===== src/rtl/stream_framer_pkg.sv =====
// stream_framer_pkg: shared FSM encoding and ceil-log2 helper for the stream framer.
package stream_framer_pkg;

   typedef enum logic {ST_IDLE = 1'b0, ST_RUN = 1'b1} state_e;

   function automatic int clog2(input int v);
      int r;
      r = 0;
      for (int i = 0; i < 31; i++) if ((1 << i) < v) r = i + 1;
      return r;
   endfunction

endpackage


===== src/rtl/stream_framer_raster_counter.sv =====
// raster_counter: (vcnt, hcnt) raster walk with row/frame wrap and a last-position flag.
module raster_counter
   import stream_framer_pkg::*;
#(
   parameter  int HEIGHT = 4,
   parameter  int WIDTH  = 6,
   localparam int V_BITW = clog2(HEIGHT),
   localparam int H_BITW = clog2(WIDTH)
) (
   input  logic              clock,
   input  logic              n_rst,
   input  logic              clear,
   input  logic              step,
   output logic [V_BITW-1:0] vcnt,
   output logic [H_BITW-1:0] hcnt,
   output logic              last
);

   logic [V_BITW-1:0] vcnt_q, vcnt_d;
   logic [H_BITW-1:0] hcnt_q, hcnt_d;
   logic              h_end, v_end;

   assign h_end = hcnt_q == H_BITW'(WIDTH - 1);
   assign v_end = vcnt_q == V_BITW'(HEIGHT - 1);

   // clear wins over step so a restarted frame always begins at (0,0)
   always_comb begin
      vcnt_d = vcnt_q;
      hcnt_d = hcnt_q;
      if (clear) begin
         vcnt_d = '0;
         hcnt_d = '0;
      end else if (step) begin
         hcnt_d = h_end ? '0 : hcnt_q + H_BITW'(1);
         if (h_end) vcnt_d = v_end ? '0 : vcnt_q + V_BITW'(1);
      end
   end

   always_ff @(posedge clock) begin
      if (!n_rst) begin
         vcnt_q <= '0;
         hcnt_q <= '0;
      end else begin
         vcnt_q <= vcnt_d;
         hcnt_q <= hcnt_d;
      end
   end

   assign vcnt = vcnt_q;
   assign hcnt = hcnt_q;
   assign last = h_end && v_end;

endmodule


===== src/rtl/stream_framer.sv =====
// stream_framer: turns a valid/ready pixel stream with SOF into a registered raster
// stream (pixel, vcnt, hcnt, enable), walking blanking at one position per cycle.
module stream_framer
   import stream_framer_pkg::*;
#(
   parameter  int BIT_WIDTH    = 8,
   parameter  int IMAGE_HEIGHT = 3,
   parameter  int IMAGE_WIDTH  = 4,
   parameter  int FRAME_HEIGHT = 4,
   parameter  int FRAME_WIDTH  = 6,
   localparam int V_BITW       = clog2(FRAME_HEIGHT),
   localparam int H_BITW       = clog2(FRAME_WIDTH)
) (
   input  logic                 clock,
   input  logic                 n_rst,
   input  logic                 in_valid,
   output logic                 in_ready,
   input  logic [BIT_WIDTH-1:0] in_pixel,
   input  logic                 in_sof,
   input  logic                 hold,
   output logic                 out_enable,
   output logic [BIT_WIDTH-1:0] out_pixel,
   output logic [V_BITW-1:0]    out_vcnt,
   output logic [H_BITW-1:0]    out_hcnt,
   output logic                 frame_done,
   output logic                 sof_err
);

   state_e                state_q, state_d;
   logic                  sof_err_q, sof_err_d;
   logic                  out_enable_q, frame_done_q;
   logic [BIT_WIDTH-1:0]  out_pixel_q;
   logic [V_BITW-1:0]     out_vcnt_q, vcnt;
   logic [H_BITW-1:0]     out_hcnt_q, hcnt;
   logic                  last, in_img, early_sof, ready_c, advance, clear;

   raster_counter #(.HEIGHT(FRAME_HEIGHT), .WIDTH(FRAME_WIDTH)) u_cnt (
      .clock (clock),
      .n_rst (n_rst),
      .clear (clear),
      .step  (advance),
      .vcnt  (vcnt),
      .hcnt  (hcnt),
      .last  (last)
   );

   assign in_img    = vcnt < V_BITW'(IMAGE_HEIGHT) && hcnt < H_BITW'(IMAGE_WIDTH);
   assign early_sof = in_sof && in_valid && (vcnt != '0 || hcnt != '0);

   // early SOF is only recognised at image positions; a next-frame SOF waiting
   // through trailing blanking is the normal back-to-back case
   always_comb begin
      state_d   = state_q;
      sof_err_d = sof_err_q;
      ready_c   = 1'b0;
      advance   = 1'b0;
      clear     = 1'b0;
      if (state_q == ST_IDLE) begin
         ready_c = !in_sof;
         if (in_valid && in_sof) state_d = ST_RUN;
      end else if (!hold) begin
         if (!in_img) begin
            advance = 1'b1;
         end else if (early_sof) begin
            clear     = 1'b1;
            sof_err_d = 1'b1;
         end else begin
            ready_c = 1'b1;
            advance = in_valid;
         end
         if (advance && last) state_d = ST_IDLE;
      end
   end

   always_ff @(posedge clock) begin
      if (!n_rst) begin
         state_q      <= ST_IDLE;
         sof_err_q    <= 1'b0;
         out_enable_q <= 1'b0;
         frame_done_q <= 1'b0;
         out_pixel_q  <= '0;
         out_vcnt_q   <= '0;
         out_hcnt_q   <= '0;
      end else begin
         state_q      <= state_d;
         sof_err_q    <= sof_err_d;
         out_enable_q <= advance;
         frame_done_q <= advance && last;
         if (advance) begin
            out_pixel_q <= in_img ? in_pixel : '0;
            out_vcnt_q  <= vcnt;
            out_hcnt_q  <= hcnt;
         end
      end
   end

   assign in_ready   = ready_c && n_rst;
   assign out_enable = out_enable_q;
   assign out_pixel  = out_pixel_q;
   assign out_vcnt   = out_vcnt_q;
   assign out_hcnt   = out_hcnt_q;
   assign frame_done = frame_done_q;
   assign sof_err    = sof_err_q;

endmodule


===== config.mk =====
export PLATFORM = asap7
export DESIGN_NAME = stream_framer
export DESIGN_NICKNAME = d
export VERILOG_FILES = /design/src/rtl/stream_framer_pkg.sv /design/src/rtl/stream_framer_raster_counter.sv /design/src/rtl/stream_framer.sv
export SDC_FILE = /design/constraint.sdc
export NUM_CORES = 1
export LEC_CHECK = 0
export ABC_AREA = 1
export ABC_CLOCK_PERIOD_IN_PS = 430
export BUFFER_PORTS_ARGS = -buffer_cell BUFx4_ASAP7_75t_R
export CAP_MARGIN = 10
export CORE_MARGIN = 1
export CORE_UTILIZATION = 40
export CORNER = TC
export CTS_CLUSTER_DIAMETER = 8
export DETAILED_ROUTE_END_ITERATION = 7
export PLACE_DENSITY_LB_ADDON = 0.05
export SETUP_SLACK_MARGIN = 5.0
export SLEW_MARGIN = 20
export SYNTH_ARGS = -nofsm -noshare
export SYNTH_HDL_FRONTEND = slang
export SYNTH_SLANG_ARGS = --single-unit

===== constraint.sdc =====
# times in ps, capacitances in fF
create_clock -name clock -period 430 [get_ports clock]
set_clock_uncertainty 15 [all_clocks]
set_input_delay 21.5 -clock clock [delete_from_list [all_inputs] [get_ports clock]]
set_output_delay 21.5 -clock clock [all_outputs]
set_load 2 [all_outputs]

; ---- Word-level counts from Yosys, hierarchy flattened
; Cells that the tools add are included.
; W data, S select, Z words.
[classes]
bitwise = 2
n_addsub = 2
n_lt_le_gt_ge = 2
mux = 21
n_eq_ne = 2
reduce_logical = 14
[ops]
columns = op, n
row1 = $mux W1, 18
row2 = $mux W8, 1
row3 = $logic_and A1 B1 Y1, 7
row4 = $reduce_and A4 Y1, 1
row5 = $add A3 B1 Y3 const B, 1
row6 = $eq A3 B3 Y1 const B, 1
row7 = $lt A3 B3 Y1 const B, 1
row8 = $mux W3, 1
row9 = $reduce_bool A3 Y1, 1
row10 = $add A2 B1 Y2 const B, 1
row11 = $eq A2 B2 Y1 const B, 1
row12 = $lt A2 B2 Y1 const B, 1
row13 = $mux W2, 1
row14 = $not A1 Y1, 2
row15 = $reduce_and A2 Y1, 1
row16 = $reduce_bool A2 Y1, 1
row17 = $reduce_or A2 Y1, 1
row18 = $logic_not A1 Y1, 1
row19 = $logic_or A1 B1 Y1, 1
[totals]
reg_bits = 22
word_cells = 52
in_bits = 13

; ---- Longest topological paths before layout
; Gate-level depths: netlist (run 1).
[logic_depth]
depth_word = 11
mapped_depth = 8
ltp_nobuf = 7

; ---- Modules after synthesis
; From an unflattened synthesis (run 1), not the netlist that was laid out.
[unflattened]
cells_unflattened = 145
hier_area_um2 = 18.779
[by_module_without_submodules]
columns = module, cells_each, instances, area_per_inst_um2
row1 = stream_framer, 110, 1, 14.449
row2 = raster_counter, 35, 1, 4.330

; ---- Worst setup path before layout (run 1)
; Ideal clock, no wire load.
[synth_timing]
kind = flip-flop to flip-flop
startpoint = register u_cnt.vcnt_q[0], in the netlist u_cnt.vcnt[0]
endpoint = register u_cnt.vcnt_q[0], in the netlist u_cnt.vcnt[0]
setup_slack_ps = 175.3
stages_incl_launch_ff = 7
synth_period_minus_slack_ps = 254.7
t_arrival_ps = 218.1
path_cell_list = DFFHQNx1 AND2x4 NAND2x1 AOI21x1 OAI21x1 OAI21x1 AOI21x1
[synth_between]
elab_chain_cells = 10
elab_cells_between_ends = 20
classes_between = add/sub (1) / order compare (1) / eq/ne (1) / mux (11) / reduce/logical (6)
[synth_lines]
columns = element, line_no
row1 = "start, declared", stream_framer_raster_counter.sv:19  ; logic [V_BITW-1:0] vcnt_q, vcnt_d;
row2 = "start signal, assigned", stream_framer_raster_counter.sv:44  ; vcnt_q <= vcnt_d;
row3 = $reduce_bool A2 Y1, stream_framer.sv:48  ; assign early_sof = in_sof && in_valid && (vcnt != '0 || hcnt != '0);
row4 = $logic_or A1 B1 Y1, stream_framer.sv:48
row5 = $logic_and A1 B1 Y1, stream_framer.sv:48
row6 = $mux W1, stream_framer.sv:64  ; end else if (early_sof) begin
row7 = $mux W1, stream_framer.sv:62  ; if (!in_img) begin
row8 = $mux W1, stream_framer.sv:61  ; end else if (!hold) begin
row9 = $mux W1, stream_framer.sv:58  ; if (state_q == ST_IDLE) begin
row10 = $mux W1, stream_framer.sv:61
row11 = $mux W1, stream_framer.sv:58
row12 = $reduce_and A2 Y1 (no line), -
; Parallel ways exist; a longest one is shown, timed or not. The select of a mux whose other input is x is not followed.
; A chain may end at the register's enable or synchronous reset.

; ---- Worst setup path after layout (run 1)
[layout_timing]
startpoint = register u_cnt.hcnt_q[0], in the netlist u_cnt.hcnt[0]
endpoint = output in_ready
[layout_between]
elab_chain_cells = 8
elab_cells_between_ends = 10
classes_between = order compare (1) / mux (4) / reduce/logical (5)
[layout_lines]
columns = element, line_no
row1 = "start, declared", stream_framer_raster_counter.sv:20  ; logic [H_BITW-1:0] hcnt_q, hcnt_d;
row2 = "start signal, assigned", stream_framer_raster_counter.sv:45  ; hcnt_q <= hcnt_d;
row3 = "parallel branches: the longest is 4 deep, another holds $lt A3 B3 Y1", -
row4 = $mux W1 (*), stream_framer.sv:62
row5 = $mux W1 (*), stream_framer.sv:61
row6 = $mux W1 (*), stream_framer.sv:58
row7 = $logic_and A1 B1 Y1 (*), stream_framer.sv:97  ; assign in_ready = ready_c && n_rst;
row8 = "end, declared", stream_framer.sv:17  ; output logic in_ready,
; Every way passes the cells marked *.

==> flow_summary.json, run 1 <==
{
  "synth_comb_area_leader": "simple AND/OR/NAND/NOR gates",
  "syn_to_final_growth_pct": 30.2,
  "via_count": 1162,
  "r2r-start": "u_cnt.hcnt[0]",
  "ant_nets": 0,
  "cp.required_ps": 394,
  "synth_top_area_share_pct": 37.8,
  "ir_worst_vdd_uv": 1660,
  "fin_crit_ps": 315,
  "synth_warnings": 1,
  "first_iter_violations": 6,
  "rsz0062_at_grt": "false",
  "die_h_um": 8.51,
  "clk_pin_slew_ps": 38,
  "drive_above_1_share_pct": 37.6,
  "switching_power_uw": 26.6,
  "synth_area_leaders": "DFFHQNx1 38%, NOR2x1 8.3%, INVx1 7.2%",
  "critPathLaunch": "u_cnt.hcnt[0]",
  "ys_seq_elements": 22,
  "arrival_ps": 279,
  "top_level_ports": 30,
  "syn_area_sq_um": 17.0,
  "start_util_pct": 42.1,
  "nets": 195,
  "drc": 0,
  "switching_share_pct": 24.6,
  "finish.utilization_pct": 54.9,
  "cap_viol_max_count": 0,
  "outcome": "finished clean",
  "h-tree-depth": 1,
  "ys.flop_type": "DFFHQNx1",
  "fin_crit_sh_pct": 73.3,
  "holdWs_ps": 7.57,
  "dr_wl_m4_um": 23,
  "slew_headroom_pct": 70.5,
  "critPathCapture": "in_ready",
  "synth.avg_cell_area_sq_um": 0.121,
  "p_clk_share_pct": 27.8,
  "synthAdderAreaFrac_pct": 0,
  "finalWeightedCongestion": 0.474,
  "synth_area_leader_cell": "DFFHQNx1",
  "place_inst": 213,
  "route.m3.wl_um": 122,
  "core-area_sq_um": 40.2,
  "r2r_cells": 7,
  "wl_m2_um": 122,
  "grt_start_max_net_pins": 15,
  "powerDensity_nw_per_um2": 4890,
  "worst_slew_pin_slew_ps": 94.3,
  "r2r_end": "out_vcnt[1]",
  "placementRows": 23,
  "grt_pass1_wl_um": 491,
  "critPathLaunchType": "flip-flop",
  "dp_hpwl_um": 225,
  "cts.sinks": 22,
  "num_antenna_cells": 0,
  "cp_max_fo": 6,
  "cts_buffers": 3,
  "slew_violations": 0,
  "max_freq_ghz": 3.17,
  "cts_tree": "done",
  "seq_power_share_pct": 57.7,
  "postCtsSetupBuffers": 0,
  "routed_wl_um": 282,
  "synthDistinctLibCells": 23,
  "die_area_sq_um": 72.4,
  "grt_pass1_vias": 1212,
  "syn-num-nets": 153,
  "path_class": "flip-flop to output pin",
  "fin_setup_tns_ps": 0,
  "viasPerCell": 5.12,
  "synthXorXnorAreaFrac_pct": 0.946,
  "endpoint_kind": "output pin",
  "synth_compound_area_share_pct": 18.5,
  "die_w_um": 8.51,
  "grt_overflow": 0,
  "drt_first_pass_iters": 3,
  "setup-violations-final": 0,
  "ys_seq_area_share_pct": 37.8,
  "hold_path_class": "input port to flip-flop",
  "syn-instance-count": 140,
  "synth-simple-area-share_pct": 31.5,
  "clockBufferDepth": 2,
  "hold_depth": 3,
  "port_buffers": 29,
  "layout.cells.non_filler": 227,
  "p_int_uw": 81.4,
  "final_hold_viol_count": 0,
  "leakage_nw": 22.3,
  "ctsResizeCount": 0,
  "ff2ff_setup_slack_ps": 137,
  "async_reset_ff_share_pct": 0,
  "routedWlPerCell_um": 1.24,
  "track_usage_pct": 5.46,
  "cts-root-buf": "BUFx2",
  "insertion_delay_ps": 48,
  "power_frac_comb_pct": 14.5
}
[cell type report]
cell class                      instances  area, sq um
Timing Repair Buffer                   41         3.98
Clock buffer                            4        0.335
Multi-Input combinational cell         85         8.63
Inverter                               29         1.37
Fill cell                             232         18.2
Tap cell                               46         1.34
Sequential cell                        22         6.42
[how the worst min path moves through the flow]
stage,start,endpoint,slack [ps]
floorplan,n_rst,frame_done,9
global placement,sof_err,sof_err,39
detailed placement,sof_err,sof_err,39
CTS,n_rst,out_pixel[4],6
global route,n_rst,out_pixel[0],5
finish,n_rst,out_pixel[4],8
[state kept, by name (all words and copies together) (netlist names), 2 cells and up]
register    cells
out_pixel       8
out_hcnt        3
u_cnt.hcnt      3
out_vcnt        2
u_cnt.vcnt      2
[timing repair]
item | CTS | global route
hold buffers | 10 | 0
endpoints found under the setup margin | 0 | 0
hold endpoints to repair | 10 | 0
[cells by family (layout without fill, tap and decap cells)]
logic type,Yosys count,after routing
simple gates,55,55
xor+xnor,1,1
buf+inv,33,74
flops,22,22
compound gates,29,29
[synth_stat cells, types with 3 or more instances]
cell and number:
NOR2x2 3, NOR2x1 16, AO21x1 3, AND2x2 5
AOI21x1 10, AND3x1 9, INVx1 28, NAND3x1 3
OAI21x1 4, DFFHQNx1 22, NAND2x1 14, OA21x2 11
[critical path, cell delays in order, from the launching register on]
cell,delay (ps)
DFFHQNx1,94
NAND3x1,39
OAI21x1,19
AO32x1,32
AND2x2,19
BUFx4,26
[power groups by stage]
stage	clock network [mW]	logic (mW)	registers [mW]
finish	0.0300	0.0157	0.0623
global route	0.0326	0.0165	0.0623
CTS	0.0308	0.0159	0.0623
detailed placement	0	0.0144	0.0651
global placement	0	0.0140	0.0651
floorplan	0	0.00936	0.0648
[per-layer routing]
layer / global-route usage (%) / share of wire, % / vias up
M3: 10.1 / 43 / 46
M6: 0 / 0 / 0
M4: 2.20 / 8.2 / 18
M7: 0 / 0 / -
M1: - / - / 515
M5: 2.50 / 4.6 / 0
M2: 12.1 / 43 / 583
[per-stage QoR]
step                area, sq um  power [mW]  setup WS [ps]
detailed placement         21.0      0.0795            136
CTS                        22.1       0.109            113
finish                     22.1       0.108            115
global placement           20.7      0.0791            101
global route               22.1       0.111            105
floorplan                  17.0      0.0742            175
[placed cells by master, fill, tap and decap left out, types with 2 or more instances in the layout]
cell / netlist / layout
BUFx4: 0 / 29
INVx1: 28 / 28
DFFHQNx1: 22 / 22
NOR2x1: 16 / 16
NAND2x1: 14 / 14
BUFx2: 1 / 13
OA21x2: 11 / 11
AOI21x1: 10 / 10
AND3x1: 9 / 9
AND2x2: 5 / 5
OAI21x1: 4 / 4
NOR2x2: 3 / 3
NAND3x1: 3 / 3
AO21x1: 3 / 3
OR3x1: 2 / 2
BUFx6f: 0 / 2
No activity file was read; power rests on OpenSTA's default activity.
==> inputs of run 2 (changes only) <==
--- a/config.mk
+++ b/config.mk
@@ -6,7 +6,7 @@
 export NUM_CORES = 1
 export LEC_CHECK = 0
 export ABC_AREA = 1
-export ABC_CLOCK_PERIOD_IN_PS = 430
+export ABC_CLOCK_PERIOD_IN_PS = 280
 export BUFFER_PORTS_ARGS = -buffer_cell BUFx4_ASAP7_75t_R
 export CAP_MARGIN = 10
 export CORE_MARGIN = 1
==> constraint.sdc (replaced) <==
# times in ps, capacitances in fF
create_clock -name clock -period 280 [get_ports clock]
set_clock_uncertainty 15 [all_clocks]
set_input_delay 14 -clock clock [delete_from_list [all_inputs] [get_ports clock]]
set_output_delay 14 -clock clock [all_outputs]
set_load 2 [all_outputs]
==> flow_summary.json, run 2 (synthesis gave the netlist of run 1 again) <==
{
  "placementRows": 23,
  "drive_above_1_share_pct": 43.1,
  "via_count": 1257,
  "drc": 0,
  "die_area_sq_um": 72.4,
  "num-fill-cells": 243,
  "routedWlPerCell_um": 1.25,
  "slew_headroom_pct": 71.7,
  "final_cell_mix": "28 x BUFx4, 27 x INVx1, 21 x DFFHQNx1",
  "num_antenna_cells": 0,
  "finalWeightedCongestion": 0.476,
  "setup-violations-final": 0,
  "grt_pass1_wl_um": 528,
  "port_buffers": 29,
  "rsz0062_at_grt": "true",
  "cts.sinks": 22,
  "hold_path_class": "input port to flip-flop",
  "largest_reg_flops": 8,
  "max_freq_ghz": 3.76,
  "grt_pass1_vias": 1295,
  "finish.utilization_pct": 57.8,
  "routed_wl_um": 302,
  "ant_nets": 0,
  "r2r-start": "u_cnt.hcnt[2]",
  "dp_hpwl_um": 232,
  "grt_overflow": 0,
  "final_hold_viol_count": 0,
  "arrival_ps": 237,
  "outcome": "finished clean",
  "r2r_cells": 8,
  "leakage_nw": 24.7,
  "cp_max_fo": 3,
  "ff2ff_setup_slack_ps": 16,
  "cap_viol_max_count": 0,
  "first_iter_violations": 22,
  "cts-root-buf": "BUFx2",
  "die_w_um": 8.51,
  "syn_to_final_growth_pct": 37.1,
  "drt_first_pass_iters": 2,
  "worst_slew_pin_slew_ps": 90.4,
  "ir_worst_vdd_uv": 2500,
  "start_util_pct": 42.1,
  "die_h_um": 8.51,
  "fin_crit_ps": 266,
  "grt_start_max_net_pins": 16,
  "nets": 209,
  "viasPerCell": 5.22,
  "cts_buffers": 3,
  "cts_tree": "done",
  "cp.required_ps": 251,
  "fin_crit_sh_pct": 95.1,
  "powerDensity_nw_per_um2": 7170,
  "whs_endpoint": "out_pixel[1]",
  "r2r_end": "u_cnt.vcnt[1]",
  "track_usage_pct": 5.80,
  "fin_setup_tns_ps": 0,
  "clk_pin_slew_ps": 37,
  "endpoint_kind": "output pin",
  "layout_commonest_cell": "BUFx4",
  "h-tree-depth": 1,
  "critPathLaunchType": "flip-flop",
  "slew_violations": 0,
  "top_level_ports": 30,
  "core-area_sq_um": 40.2,
  "hold_depth": 4,
  "clockBufferDepth": 2,
  "insertion_delay_ps": 48,
  "hold_start": "in_pixel[1]",
  "path_class": "flip-flop to output pin"
}
[run 2: cell types whose count changed in the layout (fill, tap and decap cells not counted)]
cell	before	now
BUFx4f	1	2
BUFx3	0	13
INVx2	0	1
DFFHQNx1	22	21
BUFx6f	2	1
BUFx4	29	28
INVx1	28	27
DFFHQNx2	0	1
BUFx2	13	15
[run 2: per-stage QoR]
| step | cells | hold WS (ps) | total power, mW | setup WS (ps) | cell area, sq um |
|---|---|---|---|---|---|
| floorplan | 140 | 1.77 | 0.114 | 25.3 | 17.0 |
| global placement | 218 | 38.9 | 0.122 | 27.0 | 21.4 |
| detailed placement | 218 | 39.0 | 0.123 | 22.8 | 21.4 |
| CTS | 241 | 4.56 | 0.169 | 11.6 | 23.3 |
| global route | 241 | 3.00 | 0.172 | 4.05 | 23.3 |
| finish | 241 | 6.64 | 0.167 | 13.8 | 23.3 |
[run 2: what timing repair did]
| action | in CTS | in global routing |
|---|---|---|
| pin swaps | 3 | 1 |
| endpoints found under the setup margin | 1 | 1 |
| endpoints found under the hold margin | 11 | 0 |
| gates resized for setup | 3 | 0 |
| hold buffers | 12 | 0 |
| setup buffers | 7 | 0 |
[run 2: how the worst max path moves through the flow]
stage	slack [ps]	endpoint	from	depth (start not counted)
2_1_floorplan	25	u_cnt.vcnt[0]	u_cnt.vcnt[0]	6
3_3_place_gp	27	u_cnt.vcnt[0]	u_cnt.hcnt[0]	8
3_5_place_dp	23	out_vcnt[0]	u_cnt.vcnt[1]	8
4_1_cts	12	in_ready	u_cnt.vcnt[0]	6
5_1_grt	4	in_ready	u_cnt.vcnt[1]	7
6_report	14	in_ready	u_cnt.vcnt[0]	6
[run 2: worst max-delay path, cell delays in order (launching register included)]
cell	delay [ps]
DFFHQNx1	74
AND2x4	29
INVx2	7
OAI21x1	14
AO32x1	27
AND2x2	21
BUFx4f	18
[run 2: routing by layer]
layer	GRT usage, %	wire length, um
M7	0	0
M6	0	0
M5	2.81	16
M4	2.08	25
M3	10.5	132
M2	13.1	127
[run 2: cell type report]
| cell class | instances | area (sq um) | share of cell area, % |
|---|---|---|---|
| repair buffers | 55 | 5.13 | 22.1 |
| multi-input cells | 85 | 8.63 | 37.1 |
| inverters | 29 | 1.39 | 5.96 |
| flip-flops and latches | 22 | 6.43 | 27.6 |
| well taps | 46 | 1.34 | 5.77 |
| clock buffers | 4 | 0.335 | 1.44 |
[run 2: power by group]
part,total (mW),switching [mW],internal [mW]
Clock,0.0458,0.0282,0.0176
Combinational,0.0258,0.0118,0.0139
Sequential,0.0953,0.000998,0.0943
==> inputs of run 3 (changes only) <==
--- a/config.mk
+++ b/config.mk
@@ -5,7 +5,6 @@
 export SDC_FILE = /design/constraint.sdc
 export NUM_CORES = 1
 export LEC_CHECK = 0
-export ABC_AREA = 1
 export ABC_CLOCK_PERIOD_IN_PS = 280
 export BUFFER_PORTS_ARGS = -buffer_cell BUFx4_ASAP7_75t_R
 export CAP_MARGIN = 10
==> flow_summary.json, run 3 <==
{
  "synth.avg_cell_area_sq_um": 0.131,
  "fin_crit_sh_pct": 95.2,
  "insertion_delay_ps": 48,
  "synthDistinctLibCells": 24,
  "ys_seq_elements": 22,
  "route.m3.wl_um": 137,
  "cap_viol_max_count": 0,
  "die_w_um": 7.92,
  "layout_commonest_cell": "BUFx4",
  "placementRows": 21,
  "power_frac_comb_pct": 17.7,
  "grt_overflow": 0,
  "r2r-start": "u_cnt.vcnt[1]",
  "dr_wl_m4_um": 25,
  "p_int_uw": 125,
  "seq_power_share_pct": 57.3,
  "slew_violations": 0,
  "finish.utilization_pct": 61.7,
  "grt_pass1_vias": 1138,
  "cp.required_ps": 251,
  "num-fill-cells": 194,
  "setup-violations-final": 0,
  "critPathLaunch": "u_cnt.vcnt[1]",
  "dpl_worst_slack_ps": 8.48,
  "nets": 182,
  "via_count": 1177,
  "cts_buffers": 3,
  "path_class": "flip-flop to output pin",
  "top_level_ports": 30,
  "leakage_nw": 21.3,
  "die_h_um": 7.92,
  "critPathLaunchType": "flip-flop",
  "synth_common_cells": "22 x DFFHQNx1, 22 x INVx1, 9 x AO32x1, 6 x AND3x1, 6 x OA21x2",
  "synth_area_leaders": "DFFHQNx1 46%, AO32x1 7.5%, INVx1 6.9%",
  "fin_setup_tns_ps": 0,
  "synth_area_leader_cell": "DFFHQNx1",
  "ys.flop_type": "DFFHQNx1",
  "layout_setup_ws_ps": 13.4,
  "routed_wl_um": 293,
  "switching_power_uw": 42.8,
  "viasPerCell": 5.60,
  "seq_area_sq_um": 6.44,
  "syn-instance-count": 107,
  "outcome": "finished clean",
  "max_freq_ghz": 3.75,
  "syn_area_sq_um": 14.0,
  "die_area_sq_um": 62.7,
  "total_power_uw": 167,
  "syn_to_final_growth_pct": 47.0,
  "synth_warnings": 1,
  "multi_input_area_sq_um": 6.28,
  "layout.cells.non_filler": 210,
  "cpMostUsedCell": "OA21x2",
  "start_util_pct": 42.0,
  "powerDensity_nw_per_um2": 8130,
  "track_usage_pct": 6.16,
  "core-area_sq_um": 33.4,
  "wl_m2_um": 110,
  "worst_slew_pin_slew_ps": 50.5,
  "fin_crit_ps": 267,
  "path_cells": "OAI21x1, BUFx3, NOR2x1, OA21x2, OA21x2, BUFx6f",
  "grt_start_max_net_pins": 19,
  "drt_first_pass_iters": 3,
  "routed.top_layer": "M5",
  "clk_pin_slew_ps": 39,
  "cp_max_fo": 4,
  "endpoint_kind": "output pin",
  "rsz0062_at_grt": "true",
  "ant_nets": 0,
  "cts.sinks": 22,
  "final_hold_viol_count": 0,
  "clockBufferDepth": 2,
  "first_iter_violations": 35,
  "syn-num-nets": 120,
  "critPathMaxStageDelay_ps": 71,
  "largest_reg_flops": 8,
  "port_buffers": 29,
  "synth_top_area_share_pct": 45.8,
  "arrival_ps": 238,
  "dp_hpwl_um": 203,
  "ir_worst_vdd_uv": 4330,
  "switching_share_pct": 25.6,
  "h-tree-depth": 1,
  "num_antenna_cells": 0,
  "finalWeightedCongestion": 0.483,
  "p_clk_share_pct": 25.1,
  "ys_seq_area_share_pct": 45.8,
  "cts-root-buf": "BUFx2",
  "cts_tree": "done",
  "crit_path_top_delay_cell": "DFFHQNx1",
  "drc": 0,
  "slew_headroom_pct": 84.2,
  "routedWlPerCell_um": 1.40,
  "grt_pass1_wl_um": 478,
  "drive_above_1_share_pct": 51.8,
  "async_reset_ff_share_pct": 0,
  "hold_path_class": "input port to flip-flop",
  "hold_start": "in_valid",
  "final_cell_mix": "28 x BUFx4, 25 x BUFx2, 22 x INVx1",
  "place_inst": 177
}
-- run 3: stage by stage --
step	cell area, sq um	hold WS [ps]
detailed placement	17.9	30.8
CTS	20.4	0.901
floorplan	14.0	5.95
finish	20.6	1.45
global route	20.6	3.74
global placement	17.9	30.5
-- run 3: repair_timing --
item                                    CTS  global route
gates cloned                              0             1
setup buffers                             6             0
endpoints found under the hold margin    13             0
hold buffers                             22             0
gates resized for setup                   3             3
endpoints found under the setup margin    1            14
pin swaps                                 1             2
-- run 3: area by class of cell --
| type | count | share of cell area (%) |
|---|---|---|
| clock inverter | 1 | 0.354 |
| clock buffer | 3 | 1.06 |
| sequential | 22 | 31.3 |
| tap | 42 | 5.94 |
| multi-input combinational | 60 | 30.5 |
| timing repair buffer | 60 | 26.2 |
| inverter | 22 | 4.67 |
-- run 3: layer usage --
metal,GRT usage [%],up-vias
M2,12.9,610
M4,2.34,21
M6,0,0
M1,-,495
M5,3.29,0
M3,11.9,51
M7,0,-
-- run 3: kinds of logic after synthesis --
group / Yosys count / share of synthesized area (%)
AND/OR/NAND/NOR: 30 / 20.4
AO/OA/AOI/OAI: 29 / 23.3
buffers and inverters: 26 / 10.5
flip-flops: 22 / 45.8
-- run 3: power groups by stage --
| stage | logic, mW | clock network (mW) | registers, mW |
|---|---|---|---|
| after detailed placement | 0.0226 | 0 | 0.101 |
| after CTS | 0.0287 | 0.0430 | 0.0959 |
| after global routing | 0.0310 | 0.0456 | 0.0960 |
| after floorplan | 0.0140 | 0 | 0.101 |
| after global placement | 0.0225 | 0 | 0.101 |
| final | 0.0296 | 0.0420 | 0.0959 |
-- run 3: final timing paths --
| kind | end | slack (ps) | cells after the start |
|---|---|---|---|
| worst max-delay path | in_ready | 13 | 6 |
| worst min-delay path | sof_err | 1 | 4 |
| worst max register to register | u_cnt.hcnt[2] | 18 | 5 |
| worst min register to register | sof_err | 38 | 1 |
-- run 3: critical path: cells and delay by family (launching register included) --
family,cells,cell delay [ps]
flops,1,70
compound gates,3,66
simple gates,1,11
buf+inv,2,40
